`src/rtl/tomasulo_pkg.sv`:
```
// Shared Tomasulo definitions: default widths, reservation-station label type,
// the "no tag" label and functional-unit indices.
package tomasulo_pkg;

  localparam int NREQ_DEF = 4;
  localparam int DW_DEF   = 32;
  localparam int LW_DEF   = 4;

  typedef logic [LW_DEF-1:0] label_t;

  localparam label_t NO_TAG = {LW_DEF{1'b0}};

  localparam logic [1:0] UNIT_ADD  = 2'd0;
  localparam logic [1:0] UNIT_MUL  = 2'd1;
  localparam logic [1:0] UNIT_DIV  = 2'd2;
  localparam logic [1:0] UNIT_LOAD = 2'd3;

  // Index width that stays legal for a single requester.
  function automatic int idx_width(input int n);
    return (n > 1) ? $clog2(n) : 1;
  endfunction

endpackage

```
`src/rtl/rr_pick.sv`:
```
// Combinational one-hot picker: first requester found scanning upward from
// start, wrapping modulo NREQ.
module rr_pick
  import tomasulo_pkg::*;
#(
  parameter int NREQ = NREQ_DEF,
  parameter int IW   = idx_width(NREQ_DEF)
) (
  input  logic [NREQ-1:0] req,
  input  logic [IW-1:0]   start,
  output logic [NREQ-1:0] grant,
  output logic [IW-1:0]   idx,
  output logic            found
);

  localparam logic [IW:0] NREQ_W = (IW+1)'(NREQ);

  logic [IW:0]   sum_s;
  logic [IW-1:0] j_s;
  logic          hit_s;

  // Scan from start; the first hit claims the grant and later slots are masked.
  always_comb begin
    grant = {NREQ{1'b0}};
    idx   = {IW{1'b0}};
    found = 1'b0;
    sum_s = {(IW+1){1'b0}};
    j_s   = {IW{1'b0}};
    hit_s = 1'b0;
    for (int k = 0; k < NREQ; k++) begin
      sum_s    = {1'b0, start} + (IW+1)'(k);
      j_s      = (sum_s >= NREQ_W) ? IW'(sum_s - NREQ_W) : sum_s[IW-1:0];
      hit_s    = req[j_s] & ~found;
      grant[j_s] = hit_s;
      idx      = hit_s ? j_s : idx;
      found    = found | hit_s;
    end
  end

endmodule

```
`src/rtl/cdb_arbiter.sv`:
```
// Common-data-bus arbiter: one result broadcast per cycle, registered one cycle
// after the grant. Define CDB_RR_EN for round-robin; otherwise lowest index wins.
module cdb_arbiter
  import tomasulo_pkg::*;
#(
  parameter int NREQ = NREQ_DEF,
  parameter int DW   = DW_DEF,
  parameter int LW   = LW_DEF
) (
  input  logic             clk,
  input  logic             RST,
  input  logic [NREQ-1:0]  req,
  input  logic [NREQ*DW-1:0] reqData,
  input  logic [NREQ*LW-1:0] reqLabel,
  input  logic             flush,
  output logic [NREQ-1:0]  ack,
  output logic             cdbValid,
  output logic [DW-1:0]    cdbData,
  output logic [LW-1:0]    cdbLabel,
  output logic             tagErr
);

  localparam int IW = idx_width(NREQ);

  logic [IW-1:0]   start_s;
  logic [IW-1:0]   gidx_s;
  logic [NREQ-1:0] grant_s;
  logic            found_s;
  logic            go_s;
  logic [DW-1:0]   data_s;
  logic [LW-1:0]   label_s;

`ifdef CDB_RR_EN
  logic [IW-1:0] ptr_r;
  assign start_s = ptr_r;
`else
  assign start_s = {IW{1'b0}};
`endif

  rr_pick #(.NREQ(NREQ), .IW(IW)) u_pick (
    .req   (req),
    .start (start_s),
    .grant (grant_s),
    .idx   (gidx_s),
    .found (found_s)
  );

  // Reset and flush squash the grant in the same cycle.
  always_comb begin
    ack  = {NREQ{1'b0}};
    go_s = 1'b0;
    if (RST || flush) begin
      ack  = {NREQ{1'b0}};
      go_s = 1'b0;
    end else begin
      ack  = grant_s;
      go_s = found_s;
    end
  end

  // Route the winner's result and tag toward the broadcast register.
  always_comb begin
    data_s  = {DW{1'b0}};
    label_s = {LW{1'b0}};
    for (int i = 0; i < NREQ; i++) begin
      data_s  = data_s  | ({DW{gidx_s == IW'(i)}} & reqData[i*DW +: DW]);
      label_s = label_s | ({LW{gidx_s == IW'(i)}} & reqLabel[i*LW +: LW]);
    end
  end

  // Broadcast register; data and tag hold when nothing is granted.
  always_ff @(posedge clk or posedge RST) begin
    if (RST) begin
      cdbValid <= 1'b0;
      cdbData  <= {DW{1'b0}};
      cdbLabel <= {LW{1'b0}};
      tagErr   <= 1'b0;
    end else begin
      cdbValid <= go_s;
      if (go_s) begin
        cdbData  <= data_s;
        cdbLabel <= label_s;
      end
      if (go_s && (label_s == LW'(NO_TAG))) begin
        tagErr <= 1'b1;
      end
    end
  end

`ifdef CDB_RR_EN
  // Next search starts just past the last winner.
  always_ff @(posedge clk or posedge RST) begin
    if (RST) begin
      ptr_r <= {IW{1'b0}};
    end else if (go_s) begin
      ptr_r <= (gidx_s == IW'(NREQ-1)) ? {IW{1'b0}} : gidx_s + 1'b1;
    end
  end
`endif

endmodule

```
`config.mk`:
```
export PLATFORM = asap7
export DESIGN_NAME = cdb_arbiter
export DESIGN_NICKNAME = d
export VERILOG_FILES = /design/src/rtl/tomasulo_pkg.sv /design/src/rtl/rr_pick.sv /design/src/rtl/cdb_arbiter.sv
export SDC_FILE = /design/constraint.sdc
export NUM_CORES = 1
export LEC_CHECK = 0
export BUFFER_PORTS_ARGS = -buffer_cell BUFx4_ASAP7_75t_R
export CORE_AREA = 1 1 10.1 10.3
export CORNER = BC
export DETAILED_ROUTE_END_ITERATION = 12
export DIE_AREA = 0 0 11.1 11.3
export PLACE_DENSITY = 0.85
export SETUP_SLACK_MARGIN = 10.0
export SLEW_MARGIN = 20
export SYNTH_ARGS = -nofsm -noshare
export SYNTH_HDL_FRONTEND = slang
export SYNTH_SLANG_ARGS = --single-unit
export TNS_END_PERCENT = 20
```
`constraint.sdc`:
```
# times in ps, capacitances in fF
create_clock -name clk -period 273 [get_ports clk]
set_clock_uncertainty 15 [all_clocks]
set_input_delay 40.95 -clock clk [delete_from_list [all_inputs] [get_ports clk]]
set_output_delay 40.95 -clock clk [all_outputs]
set_load 5 [all_outputs]
```
==> results of run 1 <==
[where the power goes]
group / internal (mW) / leakage [nW] / switching (mW) / total [mW]
sequential: 0.227 / 4.63 / 0.0103 / 0.237
clock: 0.0684 / 0.663 / 0.0747 / 0.143
combinational: 0.196 / 30.9 / 0.157 / 0.353
total: 0.491 / 36.2 / 0.242 / 0.734
[cell families (layout without fill, tap and decap cells)]
| group | count (synthesis) | after routing | share of synthesized area |
|---|---|---|---|
| buffers and inverters | 70 | 252 | 0.112 |
| DFF | 38 | 38 | 0.376 |
| other | 1 | 38 | 0.00114 |
| and+or+nand+nor | 95 | 95 | 0.223 |
| AOI/OAI and AO/OA | 81 | 81 | 0.288 |
[per-stage QoR]
step | hold WS (ps) | worst slack (ps) | cells | utilization
global placement | 22.2 | 40.4 | 564 | 0.717
detailed placement | 23.6 | 37.5 | 564 | 0.717
finish | 10.1 | 46.3 | 572 | 0.728
CTS | 16.1 | 46.0 | 572 | 0.728
floorplan | 20.8 | 82.4 | 322 | -
global route | 15.4 | 43.0 | 572 | 0.728
[worst max-delay path, stage by stage]
cell and delay, ps:
BUFx4 23, NOR2x1 20, AND3x2 42, AND2x2 22, BUFx4 21
[layer usage]
| metal | vias up | global-route usage |
|---|---|---|
| M7 | - | 0 |
| M6 | 0 | 0 |
| M5 | 0 | 0.0703 |
| M4 | 144 | 0.0371 |
| M3 | 330 | 0.227 |
| M2 | 1954 | 0.235 |
| M1 | 1414 | - |
[sequential cells by signal (all words and copies together), names as in the netlist]
register	flops
tagErr	1
cdbValid	1
cdbLabel	4
cdbData	32
[cell type report]
class / count / area (um^2)
Fill cell: 448 / 22.7
Timing Repair Buffer: 196 / 20.0
Multi-Input combinational cell: 176 / 19.5
Sequential cell: 38 / 14.4
Inverter: 48 / 2.14
Tap cell: 68 / 1.98
Tie cell: 38 / 1.66
Clock buffer: 7 / 0.773
Clock inverter: 1 / 0.0875
[synthesized netlist by cell type (2+ instances only)]
master and count:
DFFASRHQNx1 38, INVx1 45, OA21x2 36, OR3x1 32, INVx2 3, NAND2x1 6
AO21x1 4, BUFx2 12, AND4x1 2, AND3x1 4, AND2x2 40, OR4x1 3
BUFx6f 4, NOR2x1 3, OR2x2 2, OA31x2 2, BUFx3 5, AO222x2 32
[final timing paths]
check / startpoint / endpoint / slack, ps / cells after the start
worst min register to register: tagErr / tagErr / 25 / 1
max in group asynchronous: RST / cdbData[12] / 200 / 3
worst min-delay path: RST / cdbLabel[1] / 10 / 3
min in group clk: reqLabel[0] / cdbLabel[0] / 16 / 4
worst max-delay path: req[1] / ack[3] / 46 / 5
worst max register to register: cdbLabel[3] / cdbLabel[3] / 168 / 3
[layout by cell type, fill, tap and decap left out, types with 4 or more instances in the layout]
| cell | count |
|---|---|
| AND3x1 | 4 |
| BUFx2 | 5 |
| AO222x2 | 32 |
| TIEHIx1 | 38 |
| AND2x2 | 40 |
| AO21x1 | 4 |
| INVx1 | 45 |
| OR3x1 | 32 |
| BUFx4 | 192 |
| OA21x2 | 36 |
| NAND2x1 | 6 |
| DFFASRHQNx1 | 38 |
==> key figures, run 1 <==
Drt
  – Top Metal Used: M5
  – Drt wl/cell: 2.08 um
  – Via count: 3842
  – DRT antenna net count: 0
  – Total wire length: 1.19 mm
  – DRC: 0
  – Detailed-router iteration count before antenna repair: 4
  – Vias per cell: 6.72
  – M3 wire length: 543 um
  – M2 WL: 368 um
  – M4 WL post-DR: 136 um
  – DRT iter0 DRCs: 107

Layout
  – Final Net Count: 654
  – Diode count: 0
  – Share of cells above drive strength 1: 0.641
  – Area grow syn2layout: 58.3%
  – Final Cell Area: 60.6 um^2

Floorplanning
  – Starting Density: 0.460
  – DIE WIDTH: 11.1 um
  – Die area: 125 um^2
  – Row cnt: 34
  – Die Ht: 11.3 um
  – I/O pin count: 193
  – CORE AREA: 83.3 um^2

Placement
  – Post-DP HPWL: 936 um
  – Final GP Congestion: 0.569
  – PortBufs: 192
  – Placed Area: 59.7 um^2

STA
  – Setup-failing EPs final: 0
  – Final Hold Fails: 0
  – Worst slew margin: 0.673
  – Fin. max-slew vios: 0
  – Worst slew pin tran: 105 ps
  – Min Tclk post-route: 227 ps
  – Final TNS setup: 0 ps
  – Fmax achieved: 4.41 GHz
  – Final period util: 0.830
  – RSZ-0062 raised after global routing: no

Synth
  – Part of the Yosys area used for sequential elements: 0.376
  – Async set-reset flop share out of synthesis: 1.00
  – Post-synthesis cell type count: 30
  – Yosys warning total: 1
  – Synth Register Bits: 38
  – Mean post-synth cell area: 0.134 um^2
  – Synth area leaders: DFFASRHQNx1 (38%), AO222x2 (15%), OA21x2 (9.6%)
  – Fraction of post-synthesis cell area in the top cell type by area: 0.376
  – Synth area leader: DFFASRHQNx1
  – Post-Syn Instances: 285
  – Cell area after synthesis: 38.3 um^2
  – Top FF cell, synth: DFFASRHQNx1

Power
  – VDD IR-drop max: 0.00352 V
  – Leak: 36.2 nW
  – PwrDens: 12100 mW/mm^2
  – Total power: 0.734 mW

Run status
  – Status: finished clean

Flow run
  – # Max-Cap Violations: 0

Hold path
  – Worst hold path class: primary input to async pin

Clock tree
  – PostCTS Resize Cnt: 0
  – Clock slew seen by the registers of the worst setup and hold paths: 27 ps
  – CTS tree: built
  – CTS H-Tree Depth: 2
  – Clock latency at the later pin of the worst-skew pair: 40 ps
  – CTS root buf: BUFx2
  – Post-CTS setup buffers: 0
  – CTS sink count: 38
  – CTS Hold Bufs: 0
  – Clock tree buffer depth: 2
  – Total CTS buffers: 5

Global routing
  – Pin count of the biggest net entering global routing: 39
  – Total global routing overflow: 0
  – All-layer global routing usage: 0.115
  – Vias in the first global route: 3841
  – First-pass GRT wire length: 1.84 mm

Setup path
  – CP required: 217 ps
  – Critical path class: primary input to output pin
  – Critical path launch point type: primary input
  – Critical Path AT: 171 ps
  – Endpoint class of the critical path: output pin
  – Worst-path maximum fanout: 17
Note: power is estimated with default switching activity, not from simulation.
==> run 2, diff against run 1 <==
--- a/config.mk
+++ b/config.mk
@@ -5,12 +5,13 @@
 export SDC_FILE = /design/constraint.sdc
 export NUM_CORES = 1
 export LEC_CHECK = 0
+export ABC_AREA = 1
 export BUFFER_PORTS_ARGS = -buffer_cell BUFx4_ASAP7_75t_R
-export CORE_AREA = 1 1 10.1 10.3
+export CORE_AREA = 1 1 10.7 10.9
 export CORNER = BC
 export DETAILED_ROUTE_END_ITERATION = 12
-export DIE_AREA = 0 0 11.1 11.3
-export PLACE_DENSITY = 0.85
+export DIE_AREA = 0 0 11.7 11.9
+export PLACE_DENSITY = 0.81
 export SETUP_SLACK_MARGIN = 10.0
 export SLEW_MARGIN = 20
 export SYNTH_ARGS = -nofsm -noshare
==> constraint.sdc (replaced) <==
# times in ps, capacitances in fF
create_clock -name clk -period 230 [get_ports clk]
set_clock_uncertainty 15 [all_clocks]
set_input_delay 34.5 -clock clk [delete_from_list [all_inputs] [get_ports clk]]
set_output_delay 34.5 -clock clk [all_outputs]
set_load 5 [all_outputs]
==> key figures, run 2 <==
Synth
  – Part of the Yosys area used for sequential elements: 0.347 (was 0.376)
  – Synth area leader: DFFASRHQNx1 (unchanged)
  – Yosys warning total: 1 (unchanged)
  – Fraction of post-synthesis cell area in the top cell type by area: 0.347 (was 0.376)
  – Mean post-synth cell area: 0.130 um^2 (was 0.134 um^2)
  – Post-synthesis cell type count: 19 (was 30)
  – Async set-reset flop share out of synthesis: 1.00 (unchanged)
  – Top FF cell, synth: DFFASRHQNx1 (unchanged)
  – Top-count cell post-synth: AOI21x1 (was INVx1)
  – Post-Syn Instances: 320 (was 285)
  – Cell area after synthesis: 41.6 um^2 (was 38.3 um^2)
  – Synth Register Bits: 38 (unchanged)
  – Synth area leaders: DFFASRHQNx1 (35%), AOI21x1 (25%), NOR2x1 (8.0%) (was DFFASRHQNx1 (38%), AO222x2 (15%), OA21x2 (9.6%))
  – Synth cell count leaders: AOI21x1 (89), INVx1 (61), DFFASRHQNx1 (38), NOR2x1 (38), AO22x1 (24) (was INVx1 (45), AND2x2 (40), DFFASRHQNx1 (38))

Floorplanning
  – Die area: 139 um^2 (was 125 um^2)
  – Starting Density: 0.442 (was 0.460)
  – CORE AREA: 94.0 um^2 (was 83.3 um^2)
  – DIE WIDTH: 11.7 um (was 11.1 um)
  – Row cnt: 36 (was 34)
  – I/O pin count: 193 (unchanged)
  – Die Ht: 11.9 um (was 11.3 um)

Setup path
  – Reg2reg setup slack: 113 ps (was 168 ps)
  – Critical path launch point type: primary input (unchanged)
  – Reg-to-reg endpoint: cdbData[18] (was cdbLabel[3])
  – Reg-to-reg startpoint: cdbData[18] (was cdbLabel[3])
  – Critical path class: primary input to output pin (unchanged)
  – R2r worst-path depth: 4 (was 3)
  – CP required: 181 ps (was 217 ps)
  – Worst-path maximum fanout: 39 (was 17)
  – Critical Path AT: 156 ps (was 171 ps)
  – Endpoint class of the critical path: output pin (unchanged)

Hold path
  – Hold path depth: 4
  – End of the worst hold path: cdbData[3]
  – Worst hold path class: primary input to flop (was primary input to async pin)
  – Hold_sp: reqData[67]

Layout
  – Area grow syn2layout: 67.6% (was 58.3%)
  – Finished Layout Cells: 677 (was 572)
  – Final Net Count: 755 (was 654)
  – Top Registers: cdbData x32, cdbLabel x4 (unchanged)
  – Share of cells above drive strength 1: 0.464 (was 0.641)
  – Final Cell Area: 69.6 um^2 (was 60.6 um^2)
  – Most frequent cells in the layout: BUFx4 (192), AOI21x1 (89), BUFx2 (62) (was BUFx4 (192), INVx1 (45), AND2x2 (40))
  – Largest Register: cdbData (unchanged)
  – Most common cell after layout, fill and taps aside: BUFx4 (unchanged)
  – Finished Core Util: 0.741 (was 0.728)
  – Max FFs per register: 32 (unchanged)
  – Diode count: 0 (unchanged)

Clock tree
  – CTS root buf: BUFx2 (unchanged)
  – Total CTS buffers: 5 (unchanged)
  – Clock tree buffer depth: 2 (unchanged)
  – Clock slew seen by the registers of the worst setup and hold paths: 26 ps (was 27 ps)
  – CTS H-Tree Depth: 2 (unchanged)
  – Clock latency at the later pin of the worst-skew pair: 38 ps (was 40 ps)
  – CTS tree: built (unchanged)
  – CTS sink count: 38 (unchanged)

Global routing
  – First-pass GRT wire length: 1.99 mm (was 1.84 mm)
  – Total global routing overflow: 0 (unchanged)
  – All-layer global routing usage: 0.113 (was 0.115)
  – Vias in the first global route: 4283 (was 3841)
  – Pin count of the biggest net entering global routing: 40 (was 39)

STA
  – Fmax achieved: 4.86 GHz
  – Final Hold Fails: 0 (unchanged)
  – Min Tclk post-route: 206 ps
  – Fin. max-slew vios: 0 (unchanged)
  – Final setup margin: 24.2 ps (was 46.3 ps)
  – Final TNS setup: 0 ps (unchanged)
  – RSZ-0062 raised after global routing: no (unchanged)
  – Worst slew margin: 0.724 (was 0.673)
  – Final period util: 0.895
  – Setup-failing EPs final: 0 (unchanged)
  – Worst slew pin tran: 88.4 ps (was 105 ps)

Placement
  – PortBufs: 192 (unchanged)
  – Post-DP HPWL: 983 um (was 936 um)
  – Placed Area: 64.7 um^2 (was 59.7 um^2)
  – Pre-CTS setup slack: 23.0 ps (was 37.5 ps)
  – Final GP Congestion: 0.573 (was 0.569)
  – Placed insts: 613 (was 564)

Drt
  – DRT antenna net count: 0 (unchanged)
  – DRC: 0 (unchanged)
  – Vias per cell: 5.99 (was 6.72)
  – Total wire length: 1.25 mm (was 1.19 mm)
  – Drt wl/cell: 1.84 um (was 2.08 um)
  – Via count: 4057 (was 3842)
  – DRT iter0 DRCs: 63 (was 107)
  – Detailed-router iteration count before antenna repair: 3 (was 4)

Run status
  – Status: finished clean (unchanged)

Power
  – PwrDens: 13400 mW/mm^2 (was 12100 mW/mm^2)
  – Leak: 37.8 nW (was 36.2 nW)
  – VDD IR-drop max: 0.00407 V (was 0.00352 V)

Flow run
  – # Max-Cap Violations: 0 (unchanged)
==> run 2: critical path: stages <==
cell    delay (ps)
BUFx4           17
INVx3            6
BUFx3           44
AND3x1          27
BUFx4           22
==> run 2: cells by family (layout without fill, tap and decap cells) <==
family,Yosys count,in the layout,share of synthesized area
compound gates,140,140,0.412
buf+inv,84,332,0.106
simple gates,57,57,0.134
flops,38,38,0.347
other cells,1,38,0.00105
==> run 2: worst max-delay path by stage <==
stage | from | endpoint | slack [ps]
floorplan | RST | cdbData[10] | 14
global placement | flush | tagErr | 26
detailed placement | flush | tagErr | 23
CTS | RST | ack[2] | 26
global route | RST | ack[2] | 20
finish | RST | ack[2] | 24
==> run 2: power by group <==
part / internal [mW] / switching [mW]
combinational: 0.239 / 0.238
clock: 0.0838 / 0.0851
sequential: 0.269 / 0.0166
==> run 2: area by class of cell <==
class	count	area, um^2
Clock buffer	8	0.846
Inverter	64	2.86
Tie cell	38	1.66
Multi-Input combinational cell	197	22.7
Timing Repair Buffer	260	25.1
Fill cell	505	24.3
Tap cell	72	2.10
Sequential cell	38	14.4
==> run 2: layer usage <==
metal	track usage	wire length [um]
M2	0.209	366
M3	0.235	597
M4	0.0604	167
M5	0.0494	115
M6	0	0
M7	0	0
==> run 2: through the flow <==
step / total power [mW] / hold slack [ps]
global placement: 0.726 / 22.4
global route: 0.959 / 4.92
CTS: 0.932 / 5.95
floorplan: 0.535 / 20.8
detailed placement: 0.730 / 23.0
finish: 0.932 / 6.86
==> run 2: repair_timing <==
item | 4_1_cts | 5_1_grt
hold buffers | 56 | 0
gates resized for setup | 0 | 0
setup buffers | 0 | 0
endpoints found under the hold margin | 32 | 0
